File: config.mk
export PLATFORM = asap7
export DESIGN_NAME = elevator_scheduler_flat
export DESIGN_NICKNAME = d
export VERILOG_FILES = /design/src/rtl/elevator_scheduler_if.sv /design/src/rtl/elevator_scheduler.sv /design/src/flat_wrapper.sv
export SDC_FILE = /design/constraint.sdc
export NUM_CORES = 1
export LEC_CHECK = 0
export BUFFER_PORTS_ARGS = -buffer_cell BUFx2_ASAP7_75t_R
export CAP_MARGIN = 30
export CORE_ASPECT_RATIO = 2
export CORE_MARGIN = 2
export CORE_UTILIZATION = 35
export CORNER = WC
export DETAILED_ROUTE_END_ITERATION = 8
export SLEW_MARGIN = 20
export SYNTH_ARGS = -nofsm -noshare
export SYNTH_HDL_FRONTEND = slang
export SYNTH_SLANG_ARGS = --single-unit
File: constraint.sdc
# times in ps, capacitances in fF
create_clock -name CLK -period 638 [get_ports CLK]
set_input_delay 127.6 -clock CLK [delete_from_list [all_inputs] [get_ports CLK]]
set_output_delay 127.6 -clock CLK [all_outputs]
set_load 2 [all_outputs]
File: src/rtl/elevator_scheduler_if.sv
`default_nettype none
// ============================================================================
// Module      : elevator_scheduler_if
// Description : Request, sensor and car-control bundle of the elevator
//               scheduler.
// Revision    : 1.0 - initial release
// ============================================================================
interface elevator_scheduler_if #(
    parameter int FLOORS = 10
);
    logic              req_valid;
    logic [3:0]        req_floor;
    logic              req_auth;
    logic              floor_tick;
    logic              motor_up;
    logic              motor_down;
    logic              door_open;
    logic [3:0]        cur_floor;
    logic [FLOORS-1:0] pending;
    logic              dir_up;
    logic              req_reject;

    modport master (
        output req_valid, req_floor, req_auth, floor_tick,
        input  motor_up, motor_down, door_open, cur_floor, pending, dir_up, req_reject
    );

    modport slave (
        input  req_valid, req_floor, req_auth, floor_tick,
        output motor_up, motor_down, door_open, cur_floor, pending, dir_up, req_reject
    );
endinterface
`default_nettype wire

File: src/rtl/elevator_scheduler.sv
`default_nettype none
// ============================================================================
// Module      : elevator_scheduler
// Description : SCAN floor scheduler sequencing motor and door of the car.
// Revision    : 1.0 - initial release
// ============================================================================
module elevator_scheduler #(
    parameter int FLOORS      = 10,
    parameter int DOOR_CYCLES = 8
) (
    input  wire logic              CLK,
    input  wire logic              RST,
    elevator_scheduler_if.slave    bus
);
    localparam int              CW          = $clog2(DOOR_CYCLES + 1);
    localparam logic [CW-1:0]   c_door_load = CW'(DOOR_CYCLES);
    localparam logic [CW-1:0]   c_one       = CW'(1);

    typedef enum logic [1:0] {
        S_IDLE      = 2'd0,
        S_MOVE_UP   = 2'd1,
        S_MOVE_DOWN = 2'd2,
        S_DOOR      = 2'd3
    } state_t;

    state_t            r_state,     w_state_nxt;
    logic [3:0]        r_cur_floor, w_floor_nxt;
    logic [FLOORS-1:0] r_pending,   w_pending_nxt;
    logic              r_dir_up,    w_dir_nxt;
    logic [CW-1:0]     r_door_cnt,  w_cnt_nxt;
    logic              r_req_reject;

    logic              w_req_ok;
    logic              w_req_bad;
    logic              w_absorb;
    logic              w_clear;
    logic [3:0]        w_clear_idx;
    logic [3:0]        w_new_up;
    logic [3:0]        w_new_dn;

    function automatic logic f_above(input logic [FLOORS-1:0] p, input logic [3:0] f);
        logic r;
        r = 1'b0;
        for (int i = 0; i < FLOORS; i++)
            if (p[i] && (i > int'(f))) r = 1'b1;
        return r;
    endfunction

    function automatic logic f_below(input logic [FLOORS-1:0] p, input logic [3:0] f);
        logic r;
        r = 1'b0;
        for (int i = 0; i < FLOORS; i++)
            if (p[i] && (i < int'(f))) r = 1'b1;
        return r;
    endfunction

    function automatic logic f_at(input logic [FLOORS-1:0] p, input logic [3:0] f);
        logic r;
        r = 1'b0;
        for (int i = 0; i < FLOORS; i++)
            if (i == int'(f)) r = p[i];
        return r;
    endfunction

    function automatic logic [FLOORS-1:0] f_mask(input logic [3:0] f);
        logic [FLOORS-1:0] m;
        m = '0;
        for (int i = 0; i < FLOORS; i++)
            if (i == int'(f)) m[i] = 1'b1;
        return m;
    endfunction

    assign w_req_ok  = bus.req_valid && bus.req_auth && (int'(bus.req_floor) < FLOORS);
    assign w_req_bad = bus.req_valid && !w_req_ok;

    // Ticks past either end of the shaft saturate rather than wrap.
    assign w_new_up = (int'(r_cur_floor) >= FLOORS - 1) ? r_cur_floor : r_cur_floor + 4'd1;
    assign w_new_dn = (r_cur_floor == 4'd0) ? r_cur_floor : r_cur_floor - 4'd1;

    always_comb begin
        w_state_nxt = r_state;
        w_floor_nxt = r_cur_floor;
        w_dir_nxt   = r_dir_up;
        w_cnt_nxt   = r_door_cnt;
        w_absorb    = 1'b0;
        w_clear     = 1'b0;
        w_clear_idx = r_cur_floor;

        case (r_state)
            S_IDLE: begin
                w_absorb = w_req_ok && (bus.req_floor == r_cur_floor);
                if (f_at(r_pending, r_cur_floor)) begin
                    w_state_nxt = S_DOOR;
                    w_clear     = 1'b1;
                    w_cnt_nxt   = c_door_load;
                end else if (r_dir_up) begin
                    if (f_above(r_pending, r_cur_floor)) begin
                        w_state_nxt = S_MOVE_UP;
                    end else if (f_below(r_pending, r_cur_floor)) begin
                        w_state_nxt = S_MOVE_DOWN;
                        w_dir_nxt   = 1'b0;
                    end
                end else begin
                    if (f_below(r_pending, r_cur_floor)) begin
                        w_state_nxt = S_MOVE_DOWN;
                    end else if (f_above(r_pending, r_cur_floor)) begin
                        w_state_nxt = S_MOVE_UP;
                        w_dir_nxt   = 1'b1;
                    end
                end
            end
            S_MOVE_UP: begin
                if (bus.floor_tick) begin
                    w_floor_nxt = w_new_up;
                    if (f_at(r_pending, w_new_up)) begin
                        w_state_nxt = S_DOOR;
                        w_clear     = 1'b1;
                        w_clear_idx = w_new_up;
                        w_cnt_nxt   = c_door_load;
                    end else if (!f_above(r_pending, w_new_up)) begin
                        w_state_nxt = S_IDLE;
                    end
                end
            end
            S_MOVE_DOWN: begin
                if (bus.floor_tick) begin
                    w_floor_nxt = w_new_dn;
                    if (f_at(r_pending, w_new_dn)) begin
                        w_state_nxt = S_DOOR;
                        w_clear     = 1'b1;
                        w_clear_idx = w_new_dn;
                        w_cnt_nxt   = c_door_load;
                    end else if (!f_below(r_pending, w_new_dn)) begin
                        w_state_nxt = S_IDLE;
                    end
                end
            end
            S_DOOR: begin
                // A call from the landing the car is standing at keeps the door open.
                if (w_req_ok && (bus.req_floor == r_cur_floor)) begin
                    w_absorb  = 1'b1;
                    w_cnt_nxt = c_door_load;
                end else if (r_door_cnt <= c_one) begin
                    w_state_nxt = S_IDLE;
                    w_cnt_nxt   = '0;
                end else begin
                    w_cnt_nxt = r_door_cnt - c_one;
                end
            end
            default: w_state_nxt = S_IDLE;
        endcase
    end

    // Clear is applied after set so an arrival swallows a same-cycle call for that floor.
    always_comb begin
        w_pending_nxt = r_pending;
        if (w_req_ok && !w_absorb) w_pending_nxt = w_pending_nxt | f_mask(bus.req_floor);
        if (w_clear)               w_pending_nxt = w_pending_nxt & ~f_mask(w_clear_idx);
    end

    always_ff @(posedge CLK or posedge RST) begin
        if (RST) begin
            r_state      <= S_IDLE;
            r_cur_floor  <= 4'd0;
            r_pending    <= '0;
            r_dir_up     <= 1'b1;
            r_door_cnt   <= '0;
            r_req_reject <= 1'b0;
        end else begin
            r_state      <= w_state_nxt;
            r_cur_floor  <= w_floor_nxt;
            r_pending    <= w_pending_nxt;
            r_dir_up     <= w_dir_nxt;
            r_door_cnt   <= w_cnt_nxt;
            r_req_reject <= w_req_bad;
        end
    end

    assign bus.motor_up   = (r_state == S_MOVE_UP);
    assign bus.motor_down = (r_state == S_MOVE_DOWN);
    assign bus.door_open  = (r_state == S_DOOR);
    assign bus.cur_floor  = r_cur_floor;
    assign bus.pending    = r_pending;
    assign bus.dir_up     = r_dir_up;
    assign bus.req_reject = r_req_reject;
endmodule
`default_nettype wire

File: src/flat_wrapper.sv
// flat-port wrapper written by rule: the top's interface ports become plain ports
module elevator_scheduler_flat 
#(
    parameter int FLOORS      = 10,
    parameter int DOOR_CYCLES = 8
)
  (CLK, RST, bus_req_valid, bus_req_floor, bus_req_auth, bus_floor_tick, bus_motor_up, bus_motor_down, bus_door_open, bus_cur_floor, bus_pending, bus_dir_up, bus_req_reject);
  elevator_scheduler_if #(.FLOORS(FLOORS)) bus_i ();
  input  wire logic CLK;
  input  wire logic RST;
  input wire logic [$bits(bus_i.req_valid)-1:0] bus_req_valid;
  input wire logic [$bits(bus_i.req_floor)-1:0] bus_req_floor;
  input wire logic [$bits(bus_i.req_auth)-1:0] bus_req_auth;
  input wire logic [$bits(bus_i.floor_tick)-1:0] bus_floor_tick;
  output wire logic [$bits(bus_i.motor_up)-1:0] bus_motor_up;
  output wire logic [$bits(bus_i.motor_down)-1:0] bus_motor_down;
  output wire logic [$bits(bus_i.door_open)-1:0] bus_door_open;
  output wire logic [$bits(bus_i.cur_floor)-1:0] bus_cur_floor;
  output wire logic [$bits(bus_i.pending)-1:0] bus_pending;
  output wire logic [$bits(bus_i.dir_up)-1:0] bus_dir_up;
  output wire logic [$bits(bus_i.req_reject)-1:0] bus_req_reject;
  assign bus_i.req_valid = bus_req_valid;
  assign bus_i.req_floor = bus_req_floor;
  assign bus_i.req_auth = bus_req_auth;
  assign bus_i.floor_tick = bus_floor_tick;
  assign bus_motor_up = bus_i.motor_up;
  assign bus_motor_down = bus_i.motor_down;
  assign bus_door_open = bus_i.door_open;
  assign bus_cur_floor = bus_i.cur_floor;
  assign bus_pending = bus_i.pending;
  assign bus_dir_up = bus_i.dir_up;
  assign bus_req_reject = bus_i.req_reject;
  elevator_scheduler #(.FLOORS(FLOORS), .DOOR_CYCLES(DOOR_CYCLES)) u_core (.CLK(CLK), .RST(RST), .bus(bus_i));
endmodule
# Word-level counts from Yosys, hierarchy flattened
# Index checks and enable logic that the tools add are counted.
# Widths: inputs -> output; s select.
dict set report totals {
  reg_bits 22
  input_bits 9
  wordCells 352
}
dict set report op_classes {
  add_sub_neg 3
  n_lt_le_gt_ge 41
  eq_ne 60
  muxes 181
  n_bitwise 4
  reduce_logical 57
}
# cell n
set op_table {}
lappend op_table {{$mux 1} 144}
lappend op_table {{$eq 4x4->1 const A} 30}
lappend op_table {{$mux 4} 15}
lappend op_table {{$logic_and 1x1->1} 43}
lappend op_table {{$eq 3x4->1 const A} 10}
lappend op_table {{$gt 3x4->1 const A} 8}
lappend op_table {{$lt 3x4->1 const A} 8}
lappend op_table {{$mux 2} 14}
lappend op_table {{$logic_not 4->1} 6}
lappend op_table {{$eq 2x4->1 const A} 5}
lappend op_table {{$mux 10} 2}
lappend op_table {{$gt 2x4->1 const A} 4}
lappend op_table {{$gt 4x4->1 const A} 4}
lappend op_table {{$lt 1x4->1 const A} 4}
lappend op_table {{$lt 2x4->1 const A} 4}
lappend op_table {{$lt 4x4->1 const A} 4}
lappend op_table {{$pmux 4 s2} 2}
lappend op_table {{$pmux 4 s4} 1}
lappend op_table {{$and 10x10->10} 1}
lappend op_table {{$not 10->10} 1}
lappend op_table {{$or 10x10->10} 1}
lappend op_table {{$gt 1x4->1 const A} 2}
lappend op_table {{$ne 2x1->1 const B} 4}
lappend op_table {{$pmux 2 s4} 1}
lappend op_table {{other kinds (22)} 28}

# Logic depth before layout (Yosys ltp)
# Gate-level depths: netlist of run 1.
dict set report depth {
  word_depth 24
  ltp_mapped 10
}

# Worst setup path before layout of run 1
# OpenSTA, ideal clock, no wires.
dict set report synth_timing {
  kind {reg2reg}
  startpoint {register u_core.r_cur_floor[1], in the netlist u_core.bus.cur_floor[1]}
  endpoint {register u_core.r_pending[0], in the netlist u_core.bus.pending[0]}
  setup_time_ps 12.6
  arrival_time_ps 560.4
  slack_ps 65.0
  stages_incl_launch_ff 9
  n_path_buf 1
  period_less_slack_ps 573.0
  cell_sequence {DFFASRHQNx1 BUFx4f OR5x1 OA211x2 AO31x2 AO221x1 AND2x2 OR5x1 OA31x2}
}
dict set report synth_between {
  elab_chain_len 24
  word_cells_on_any_way 95
}
# item line
set synth_rtl {}
lappend synth_rtl {{from (decl)} elevator_scheduler.sv:27} ;# logic [3:0] r_cur_floor, w_floor_nxt;
lappend synth_rtl {{from (signal assigned)} elevator_scheduler.sv:171} ;# r_cur_floor <= w_floor_nxt;
lappend synth_rtl {{$sub 4x1->4, or another cell as far along} elevator_scheduler.sv:78} ;# assign w_new_dn = (r_cur_floor == 4'd0) ? r_cur_floor : r_cur_floor - 4'd1;
lappend synth_rtl {{$mux 4, on equally long branches} {elevator_scheduler.sv:78, elevator_scheduler.sv:77}}
lappend synth_rtl {{$logic_not 4->1} elevator_scheduler.sv:61} ;# if (i == int'(f)) r = p[i];
lappend synth_rtl {{$mux 1 (10 in a row)} elevator_scheduler.sv:61}
lappend synth_rtl {{$mux 1, on equally long branches} {elevator_scheduler.sv:126, elevator_scheduler.sv:113}}
lappend synth_rtl {{$mux 1} elevator_scheduler.sv:89} ;# case (r_state)
lappend synth_rtl {{$mux 4, on equally long branches} {elevator_scheduler.sv:128, elevator_scheduler.sv:115}}
lappend synth_rtl {{$mux 4, on equally long branches} {elevator_scheduler.sv:126, elevator_scheduler.sv:113}}
lappend synth_rtl {{$pmux 4 s2} elevator_scheduler.sv:89}
lappend synth_rtl {{$logic_not 4->1} elevator_scheduler.sv:69} ;# if (i == int'(f)) m[i] = 1'b1;
lappend synth_rtl {{$mux 1} elevator_scheduler.sv:69}
lappend synth_rtl {{$mux 1} elevator_scheduler.sv:158} ;# if (w_clear) w_pending_nxt = w_pending_nxt & ~f_mask(w_clear_idx);
lappend synth_rtl {{$not 10->10} elevator_scheduler.sv:158}
lappend synth_rtl {{$and 10x10->10} elevator_scheduler.sv:158}
lappend synth_rtl {{$mux 10 (*)} elevator_scheduler.sv:158}
lappend synth_rtl {{named net u_core.w_pending_nxt[0]} elevator_scheduler.sv:28} ;# logic [FLOORS-1:0] r_pending, w_pending_nxt;
lappend synth_rtl {{to (signal assigned)} elevator_scheduler.sv:172} ;# r_pending <= w_pending_nxt;
lappend synth_rtl {{to (decl)} elevator_scheduler.sv:28}
# Mark *: on every way through the listed nets, which the timed path passes. The rest lies on a longest branch. The select of a mux whose other input is x is not followed.
# A chain may end at the register's enable or synchronous reset.

# Worst setup path in the final report of run 1
dict set report layout_timing {
  startpoint {register u_core.r_cur_floor[2], in the netlist u_core.bus.cur_floor[2]}
  endpoint {register u_core.r_pending[4], in the netlist u_core.bus.pending[4]}
}
dict set report layout_between {
  elab_chain_len 24
  word_cells_on_any_way 95
}
# item line
set layout_rtl {}
lappend layout_rtl {{$sub 4x1->4, or another cell as far along} elevator_scheduler.sv:78}
lappend layout_rtl {{$mux 4, on equally long branches} {elevator_scheduler.sv:78, elevator_scheduler.sv:77}}
lappend layout_rtl {{$logic_not 4->1} elevator_scheduler.sv:61}
lappend layout_rtl {{$mux 1 (10 in a row)} elevator_scheduler.sv:61}
lappend layout_rtl {{$mux 1, on equally long branches} {elevator_scheduler.sv:126, elevator_scheduler.sv:113}}
lappend layout_rtl {{$mux 1} elevator_scheduler.sv:89}
lappend layout_rtl {{$mux 4, on equally long branches} {elevator_scheduler.sv:128, elevator_scheduler.sv:115}}
lappend layout_rtl {{$mux 4, on equally long branches} {elevator_scheduler.sv:126, elevator_scheduler.sv:113}}
lappend layout_rtl {{$pmux 4 s2} elevator_scheduler.sv:89}
lappend layout_rtl {{$eq 4x4->1} elevator_scheduler.sv:69}
lappend layout_rtl {{$mux 1} elevator_scheduler.sv:69}
lappend layout_rtl {{$mux 1} elevator_scheduler.sv:158}
lappend layout_rtl {{$not 10->10} elevator_scheduler.sv:158}
lappend layout_rtl {{$and 10x10->10} elevator_scheduler.sv:158}
lappend layout_rtl {{$mux 10 (*)} elevator_scheduler.sv:158}
lappend layout_rtl {{named net u_core.w_pending_nxt[4]} elevator_scheduler.sv:28}
# Marks and branches as above.

==> out/summary.txt, run 1 <==
Sw frac: 51.60%
Hold buffers post-CTS: 0
Clock share of power: 4.6%
Gpl congestion: 0.6051
NetSw: 0.2121 mW
Clk sinks: 22
Clock root buffer master: BUFx4
Run status: completed
Tcrit/Tclk final: 96.16%
Critical path origin: u_core.bus.cur_floor[2]
Hold Path Class: in -> reg
Crit path kind: reg -> reg
DRC: 0
Vias in the first global route: 3226
Async set-reset flop share out of synthesis: 100.0%
Pins Over Slew Limit: 0
TNS Setup: 0 ps
Multi-input combinational cell area: 28.10 µm²
Hold Crit Start: bus_req_valid
F_max: 1.630 GHz
Routed wl M3: 704 µm
RSZ-0062 raised after global routing: false
Unique masters post-synth: 40
Worst Setup End Kind: register
Minimum clock period: 613.5 ps
Top post-synthesis cells by area: DFFASRHQNx1, AO21x1, OA31x2
Yosys top cell by area: DFFASRHQNx1
Critical path, cell by cell: BUFx6f > NAND2x1 > OR3x1 > OA211x2 > AO31x2 > AO221x1 > AND2x2 > OR5x1 > OA31x2
Combinational fraction of design power: 79.0%
Seq cells post-synth: 22
Clk buf depth: 2
M4 WL: 94 µm
Synthesized area: 40.36 µm²
Top post-synthesis cells by count: AO21x1, INVx1, NAND2x1, OR3x1, DFFASRHQNx1
P per Cell Area: 8779 mW/mm²
Clock Latency Late Sink: 80 ps
Setup-failing EPs final: 0
Worst Path Required: 715 ps
Post-Synthesis Cells: 339
Clk slew on worst S/H paths: 42 ps
Post-DR wirelength/cell: 2.446 µm
Total core area: 111.5 µm²
Synth Flop Type: DFFASRHQNx1
# diodes: 0
Max_cap viols: 0
DRT iter0 DRCs: 93
Max FO, Critical Path: 28
CTS H-tree lvls: 1
Wire length on M2: 356 µm
Chip height: 19.18 µm
Port bufs: 27
CTS tree: built
Dpl hpwl: 1004 µm
CTS Buf Count: 3
Post-route cell area: 46.82 µm²
Area occupied by registers: 8.340 µm²
P&R area growth vs syn: 16.01%
Flop pwr share: 16.4%
Critical Path Source Type: register
Final WL: 1223 µm
Largest net degree at the start of global routing: 29
IO Pins: 28
Sequential area share after synthesis: 20.66%
Via count: 3590
Internal power: 0.1984 mW
Peak VDD IR: 1.635 mV
Top-count cell post-synth: AO21x1
DIE WIDTH: 11.59 µm
Total gr overflow: 0
CP max stage delay: 99 ps
# rows: 55
Vias per inst: 7.180
P_leak: 482.6 nW
Post-CTS setup buffer count: 0
Measured slew at the worst slew-check pin: 167.0 ps
FILL cells: 615
Arr. time, crit path: 690 ps
Layout Skew: 5.181 ps
CP max stage cell: DFFASRHQNx1
Fin. Hold Viols: 0
Initial Utilization: 36.21%
Post-DP Area: 46.44 µm²
Critical R2R Launch: u_core.bus.cur_floor[2]
GRT Total Usage: 6.537%
Ys Warns: 1
Nets@finish: 400
Drt first pass iters: 4
Die area: 222.4 µm²
First-pass GRT wire length: 1839 µm
Post-CTS Resized: 0
Post-Syn Area per Cell: 0.1190 µm²
Share of cells above drive strength 1: 34.87%
Routed Antenna Nets: 0
Worst slew margin: 47.83%
Top-area cell type share of the netlist area: 20.66%
-- stage by stage --
step,util [%],setup WS [ps],total power [mW],hold slack (ps),instances
after global routing,42.00,10.76,0.4259,73.29,500
final,42.00,24.48,0.4110,73.27,500
after detailed placement,41.66,36.14,0.3893,115.9,496
after CTS,42.00,29.49,0.4084,73.93,500
after floorplan,-,65.01,0.3316,108.1,360
after global placement,41.66,41.10,0.3886,112.7,496
-- sequential cells by signal, summed over array words and instances, names as in the netlist --
register               cells
u_core.r_state             2
u_core.bus.dir_up          1
u_core.bus.cur_floor       4
u_core.bus.req_reject      1
u_core.bus.pending        10
u_core.r_door_cnt          4
-- layout by cell type, fill, tap and decap left out, types with 4 or more instances in the layout --
| master | Yosys | final |
|---|---|---|
| AOI211x1 | 5 | 5 |
| BUFx2 | 19 | 49 |
| AO21x1 | 35 | 35 |
| DFFASRHQNx1 | 22 | 22 |
| OA211x2 | 9 | 9 |
| XOR2x2 | 4 | 4 |
| BUFx6f | 1 | 4 |
| NAND2x1 | 25 | 25 |
| TIEHIx1 | 1 | 22 |
| AND2x2 | 16 | 16 |
| OR4x1 | 5 | 5 |
| AO221x1 | 8 | 8 |
| AO22x1 | 4 | 4 |
| NOR2x1 | 12 | 12 |
| OAI21x1 | 15 | 15 |
| AND3x1 | 12 | 12 |
| AO32x1 | 11 | 11 |
| OA31x2 | 11 | 11 |
| OR3x1 | 24 | 24 |
| OA21x2 | 15 | 15 |
| OR2x2 | 12 | 12 |
| INVx1 | 34 | 34 |
-- final timing paths --
check / cells after the start / slack, ps / end
min in group asynchronous: 3 / 101 / u_core.bus.cur_floor[3]
max in group asynchronous: 3 / 457 / u_core.bus.dir_up
worst max-delay path: 9 / 24 / u_core.bus.pending[4]
worst max register to register: 9 / 24 / u_core.bus.pending[4]
worst min register to register: 2 / 115 / u_core.bus.dir_up
worst min-delay path: 2 / 73 / u_core.bus.req_reject
-- cells by family after synthesis --
logic type,share of synthesized area (%)
AO/OA/AOI/OAI,40.82
AND/OR/NAND/NOR,26.48
XOR/XNOR,1.987
flip-flops,20.66
adder cells (fa/ha/maj),0.3251
other,0.1084
buffers and inverters,9.610
-- routing by layer --
layer	up-vias	GRT usage (%)	share of wire, %
M5	0	2.485	5.4
M4	43	1.140	7.7
M1	1313	-	-
M7	-	0	0
M2	1968	11.41	29
M6	0	0	0
M3	266	16.14	58
-- cell type report --
cell class / instances / share of cell area [%]
Multi-Input combinational cell: 252 / 60.01
Tap cell: 110 / 6.851
Inverter: 37 / 3.581
Clock inverter: 1 / 0.1557
Sequential cell: 22 / 17.81
Timing Repair Buffer: 53 / 8.876
Clock buffer: 3 / 0.6540
Tie cell: 22 / 2.055
-- critical path, delay by kind of cell (launching register included) --
family	cells	cell delay, ps
simple gates	4	236
buf+inv	1	54
compound gates	4	215
flops	1	99
-- power by group through the flow --
stage                     clock [mW]  sequential (mW)  combinational, mW
after floorplan                    0           0.0602              0.271
final                         0.0189           0.0674              0.325
after global routing          0.0199           0.0687              0.337
after global placement             0           0.0688              0.320
after detailed placement           0           0.0688              0.321
after CTS                     0.0192           0.0678              0.321
(Power assumes the default switching activity.)
==> run 2: changes to the inputs <==
CORE_UTILIZATION = 61   (was 35)
PLACE_DENSITY = 0.83   (was unset)
==> run 2 against run 1 <==
Net effect: non-clock buffer count down 4; count of clock-buffer cells in the layout unchanged; die area down 32%; sequential power up 7.9%; final cell count down 6.2%; global-route usage up 1.7 points; core utilization up 29 points; worst setup slack worse by 13 ps; via count up 1.9%; first-iteration DRC count up 71%; power down 1.8%; critical path type unchanged; largest cell class unchanged.
==> out/summary.txt, run 2 (synthesis results as in run 1) <==
Run status: completed
Gpl congestion: 0.6310 (+4.3%)
Total gr overflow: 0 (unchanged)
Internal power: 0.1963 mW (-1.1%)
Die area: 151.2 µm² (-32%)
P_leak: 472.6 nW (-2.1%)
Nets@finish: 396 (-1.0%)
Core Util, Final: 71.02% (+29 points)
Worst slew margin: 58.56% (+11 points)
Clock share of power: 3.9% (-0.7 points)
Clk sinks: 22 (unchanged)
Chip height: 15.50 µm (-19%)
NetSw: 0.2066 mW (-2.6%)
Dpl hpwl: 855.5 µm (-15%)
Combinational fraction of design power: 78.1% (-0.9 points)
DP Cell Count: 466 (-6.0%)
Commonest non-fill, non-tap cell in the layout: BUFx2
Peak VDD IR: 5.350 mV (+230%)
Most frequent cells in the layout: BUFx2, AO21x1, INVx1
Hold Slack: 68.55 ps (-4.712 ps)
Max FO, Critical Path: 28 (unchanged)
Port bufs: 27 (unchanged)
IO Pins: 28 (unchanged)
Max_cap viols: 0 (unchanged)
Arr. time, crit path: 696 ps (+6 ps)
Clk buf depth: 2 (unchanged)
# rows: 42 (-24%)
Clock Latency Late Sink: 77 ps (-4 ps)
# diodes: 0 (unchanged)
Via count: 3660 (+1.9%)
Post-route insts no fill: 469 (-6.2%)
DIE WIDTH: 9.751 µm (-16%)
P per Cell Area: 8834 mW/mm² (+0.63%)
CTS tree: built
Minimum clock period: 627.0 ps (+13.48 ps)
Clk slew on worst S/H paths: 36 ps (-7 ps)
First-pass GRT wire length: 1661 µm (-9.7%)
Final WL: 1073 µm (-12%)
Post-CTS setup buffer count: 0 (unchanged)
Clock root buffer master: BUFx4
Max FFs per register: 10 (unchanged)
Setup ws final: 11.01 ps (-13.48 ps)
Sw frac: 51.22% (-0.37 points)
Power, Total: 0.4034 mW (-1.8%)
CTS Buf Count: 3 (unchanged)
Worst Setup End Kind: register
Hold Path Class: in -> async
GRT Total Usage: 8.285% (+1.7 points)
Pins Over Slew Limit: 0 (unchanged)
Vias per inst: 7.804 (+8.7%)
FILL cells: 387 (-37%)
Largest net degree at the start of global routing: 32 (+10%)
Setup-failing EPs final: 0 (unchanged)
Post-DR wirelength/cell: 2.288 µm (-6.5%)
Crit path kind: reg -> reg
Layout Skew: 5.825 ps (+0.6431 ps)
Drt first pass iters: 4 (unchanged)
Total core area: 64.30 µm² (-42%)
Measured slew at the worst slew-check pin: 132.6 ps (-34.35 ps)
Area occupied by registers: 8.340 µm² (unchanged)
Tcrit/Tclk final: 98.27% (+2.1 points)
R2R Path End: u_core.bus.pending[4]
DRC: 0 (unchanged)
Routed Antenna Nets: 0 (unchanged)
DRT iter0 DRCs: 159 (+71%)
Hold buffers post-CTS: 0 (unchanged)
Critical Path Source Type: register
Initial Utilization: 62.77% (+27 points)
Critical R2R Launch: u_core.bus.cur_floor[2]
Worst Path Required: 707 ps (-7 ps)
Share of cells above drive strength 1: 34.03% (-0.85 points)
FF-to-FF path depth: 9 (unchanged)
Multi-input combinational cell area: 28.10 µm² (unchanged)
CTS H-tree lvls: 1 (unchanged)
Flop2flop setup slack: 11 ps (-13 ps)
Flop pwr share: 18.0% (+1.6 points)
F_max: 1.595 GHz (-2.1%)
Setup slack at placement: 20.81 ps (-15.33 ps)
Vias in the first global route: 3225 (-0.031%)
Post-CTS Resized: 0 (unchanged)
Fin. Hold Viols: 0 (unchanged)
P&R area growth vs syn: 13.15%
## run 2: cell types whose count changed in the layout (fill, tap and decap cells not counted)
cell / delta
BUFx2: -5
BUFx6f: -1
INVx3: -1
BUFx4: +1
BUFx3: +1
## run 2: how the worst max path moves through the flow
stage / start / endpoint / slack [ps] / cells after the start
floorplan: u_core.bus.cur_floor[1] / u_core.bus.pending[0] / 65 / 8
global placement: u_core.bus.cur_floor[2] / u_core.bus.pending[4] / 31 / 9
detailed placement: u_core.bus.cur_floor[2] / u_core.bus.pending[4] / 21 / 9
CTS: u_core.bus.cur_floor[2] / u_core.bus.pending[4] / 14 / 9
global route: u_core.bus.cur_floor[2] / u_core.bus.pending[0] / -0.1 / 9
finish: u_core.bus.cur_floor[2] / u_core.bus.pending[4] / 11 / 9
## run 2: cell type report
type	instances	share of cell area (%)
tap	84	5.364
tie	22	2.107
multi-input combinational	252	61.53
sequential	22	18.26
timing repair buffer	49	8.397
clock buffer	3	0.6705
inverter	37	3.672
## run 2: layer usage
layer	vias to the layer above	track usage [%]	routed length [µm]
M7	-	0	0
M1	1304	-	-
M2	1938	16.26	315
M3	368	18.68	577
M4	50	1.357	131
M6	0	0	0
M5	0	3.279	49
## run 2: metrics by stage
step	instance area, µm²	TNS, ps
floorplan	41.28	0
global placement	45.34	0
detailed placement	45.34	0
CTS	45.65	0
global route	45.66	-0.09986
finish	45.66	0
## run 2: worst max-delay path, stage by stage, from the launching register on
cell and delay, ps:
DFFASRHQNx1 94, BUFx4 79, NAND2x1 48, OR3x1 51, OA211x2 61, AO31x2 51, AO221x1 57, AND2x2 37
OR5x1 93, OA31x2 46
## run 2: power groups by stage
stage          registers (mW)  logic, mW  clock network (mW)
3_3_place_gp           0.0726      0.304                   0
2_1_floorplan          0.0602      0.271                   0
5_1_grt                0.0733      0.325              0.0169
6_report               0.0727      0.315              0.0157
3_5_place_dp           0.0731      0.309                   0
4_1_cts                0.0722      0.310              0.0159
==> run 3: changes to the inputs <==
CORE_UTILIZATION = 59   (was 61)
PLACE_DENSITY = 0.81   (was 0.83)
==> run 3 against run 2 <==
Net effect: combinational power hardly changed; cell area hardly changed; via count is 2.5% lower; sequential cell count stayed put; core utilization is 1.4 points lower; die area is 2.3% higher; critical endpoint is now u_core.bus.pending[5]; sequential share of layout area hardly changed; power hardly changed; critical path depth stayed put; largest cell class unchanged; non-clock buffer count is 3 lower; register-to-register slack better by 7 ps.
==> out/summary.txt, run 3 (synthesis results as in run 1) <==
Vias in the first global route: 3198 (-0.84%)
Peak VDD IR: 5.125 mV (-4.2%)
TNS Setup: 0 ps (unchanged)
Multi-input combinational cell area: 28.10 µm² (unchanged)
Crit path kind: reg -> reg
Internal power: 0.1962 mW (about the same)
Post-CTS Resized: 0 (unchanged)
DIE WIDTH: 9.848 µm (+0.99%)
FILL cells: 392 (+1.3%)
CP max stage delay: 117 ps (+24 ps)
Largest net degree at the start of global routing: 29 (-9.4%)
Post-DR wirelength/cell: 2.261 µm (-1.2%)
RSZ-0062 raised after global routing: false
Setup-failing EPs final: 0 (unchanged)
Fin. Hold Viols: 0 (unchanged)
Core Util, Final: 69.63% (-1.4 points)
Routed Antenna Nets: 0 (unchanged)
Commonest non-fill, non-tap cell in the layout: BUFx2
IO Pins: 28 (unchanged)
GRT Total Usage: 8.111% (-0.17 points)
Worst Setup End Kind: register
P per Cell Area: 8837 mW/mm² (about the same)
Layout Skew: 4.660 ps (-1.164 ps)
# diodes: 0 (unchanged)
Nets@finish: 393 (-0.76%)
Dpl hpwl: 842.9 µm (-1.5%)
Drt first pass iters: 4 (unchanged)
Max FO, Critical Path: 13 (-54%)
Total gr overflow: 0 (unchanged)
Post-route cell area: 45.62 µm² (about the same)
Initial Utilization: 61.59% (-1.2 points)
First-pass GRT wire length: 1630 µm (-1.9%)
Clk buf depth: 2 (unchanged)
Combinational fraction of design power: 78.1% (about the same)
Critical path, cell by cell: BUFx2 > BUFx2 > OR4x1 > NAND2x1 > AO31x2 > AOI211x1 > OAI22x1 > OR4x1 > OA31x2
CP max stage cell: DFFASRHQNx1
P_leak: 476.2 nW (+0.75%)
P&R area growth vs syn: 13.04% (about the same)
CTS Buf Count: 3 (unchanged)
F_max: 1.613 GHz (+1.1%)
CTS tree: built
Hold Path Class: in -> async
Post-DP Area: 45.24 µm² (-0.23%)
# rows: 42 (unchanged)
Vias per inst: 7.640 (-2.1%)
Post-CTS setup buffer count: 0 (unchanged)
Worst Path Required: 691 ps (-17 ps)
DRT iter0 DRCs: 88 (-45%)
Via count: 3568 (-2.5%)
Clock share of power: 4.5% (+0.6 points)
Flop2flop setup slack: 18 ps (+7 ps)
Max_cap viols: 0 (unchanged)
Area occupied by registers: 8.340 µm² (unchanged)
Arr. time, crit path: 673 ps (-23 ps)
Port bufs: 27 (unchanged)
Pins Over Slew Limit: 0 (unchanged)
NetSw: 0.2064 mW (-0.10%)
Worst slew margin: 54.50% (-4.1 points)
Sw frac: 51.20% (about the same)
Clk slew on worst S/H paths: 40 ps (+4 ps)
Die area: 154.6 µm² (+2.3%)
Critical Path Source Type: register
Hold buffers post-CTS: 0 (unchanged)
Gpl congestion: 0.5853 (-7.2%)
Flop pwr share: 17.4% (-0.6 points)
Final WL: 1056 µm (-1.6%)
Share of cells above drive strength 1: 33.68% (-0.34 points)
Minimum clock period: 620.1 ps (-6.881 ps)
Most frequent cells in the layout: BUFx2, AO21x1, INVx1
Clock root buffer master: BUFx4
Max FFs per register: 10 (unchanged)
Tcrit/Tclk final: 97.20% (-1.1 points)
Clock Latency Late Sink: 78 ps (+2 ps)
CTS H-tree lvls: 1 (unchanged)
Measured slew at the worst slew-check pin: 145.6 ps (+13.01 ps)
Chip height: 15.70 µm (+1.3%)
Run status: completed
Clk sinks: 22 (unchanged)
DRC: 0 (unchanged)
Total core area: 65.52 µm² (+1.9%)
[run 3: cell types whose count changed in the layout (fill, tap and decap cells not counted), sizes merged]
cell / before / now
BUF: 52 / 49
INV: 37 / 38
[run 3: worst paths after layout]
kind | from | end | depth (start not counted)
worst min register to register | u_core.bus.dir_up | u_core.bus.dir_up | 2
worst min-delay path | RST | u_core.bus.cur_floor[1] | 2
min in group CLK | bus_req_valid | u_core.bus.req_reject | 2
worst max register to register | u_core.bus.cur_floor[3] | u_core.bus.pending[5] | 9
worst max-delay path | u_core.bus.cur_floor[3] | u_core.bus.pending[5] | 9
max in group asynchronous | RST | u_core.bus.pending[6] | 3
[run 3: worst max-delay path: cells and delay by family, from the launching register on]
kind	cells	cell delay (ps)
AOI/OAI and AO/OA	4	206
and+or+nand+nor	3	147
buffers and inverters	2	120
DFF	1	117
[run 3: metrics by stage]
stage                     hold slack (ps)  worst slack, ps  std cells  power [mW]
after floorplan                     108.1            65.01        360      0.3316
after global placement              111.3            39.81        463      0.3783
after detailed placement            114.7            35.59        463      0.3803
after CTS                           68.19            28.97        467      0.3990
after global routing                67.29            7.706        467      0.4165
final                               68.09            17.89        467      0.4031
[run 3: layout make-up]
| class | count | area share, % |
|---|---|---|
| Clock buffer | 3 | 0.6711 |
| Clock inverter | 1 | 0.1598 |
| Inverter | 37 | 3.675 |
| Multi-Input combinational cell | 252 | 61.59 |
| Sequential cell | 22 | 18.28 |
| Tap cell | 84 | 5.369 |
| Tie cell | 22 | 2.109 |
| Timing Repair Buffer | 46 | 8.150 |
[run 3: power groups by stage]
stage	combinational, mW	sequential, mW	clock, mW
floorplan	0.271	0.0602	0
global placement	0.308	0.0704	0
detailed placement	0.310	0.0705	0
CTS	0.311	0.0696	0.0182
global route	0.327	0.0706	0.0193
finish	0.315	0.0700	0.0181
[run 3: metal layers]
layer / share of wire (%) / vias to the layer above / track usage, % / wire (µm)
M1: - / 1299 / - / -
M2: 29 / 1919 / 14.50 / 306
M3: 57 / 320 / 19.40 / 597
M4: 11 / 30 / 1.892 / 111
M5: 3.8 / 0 / 2.855 / 40
M6: 0 / 0 / 0 / 0
M7: 0 / - / 0 / 0
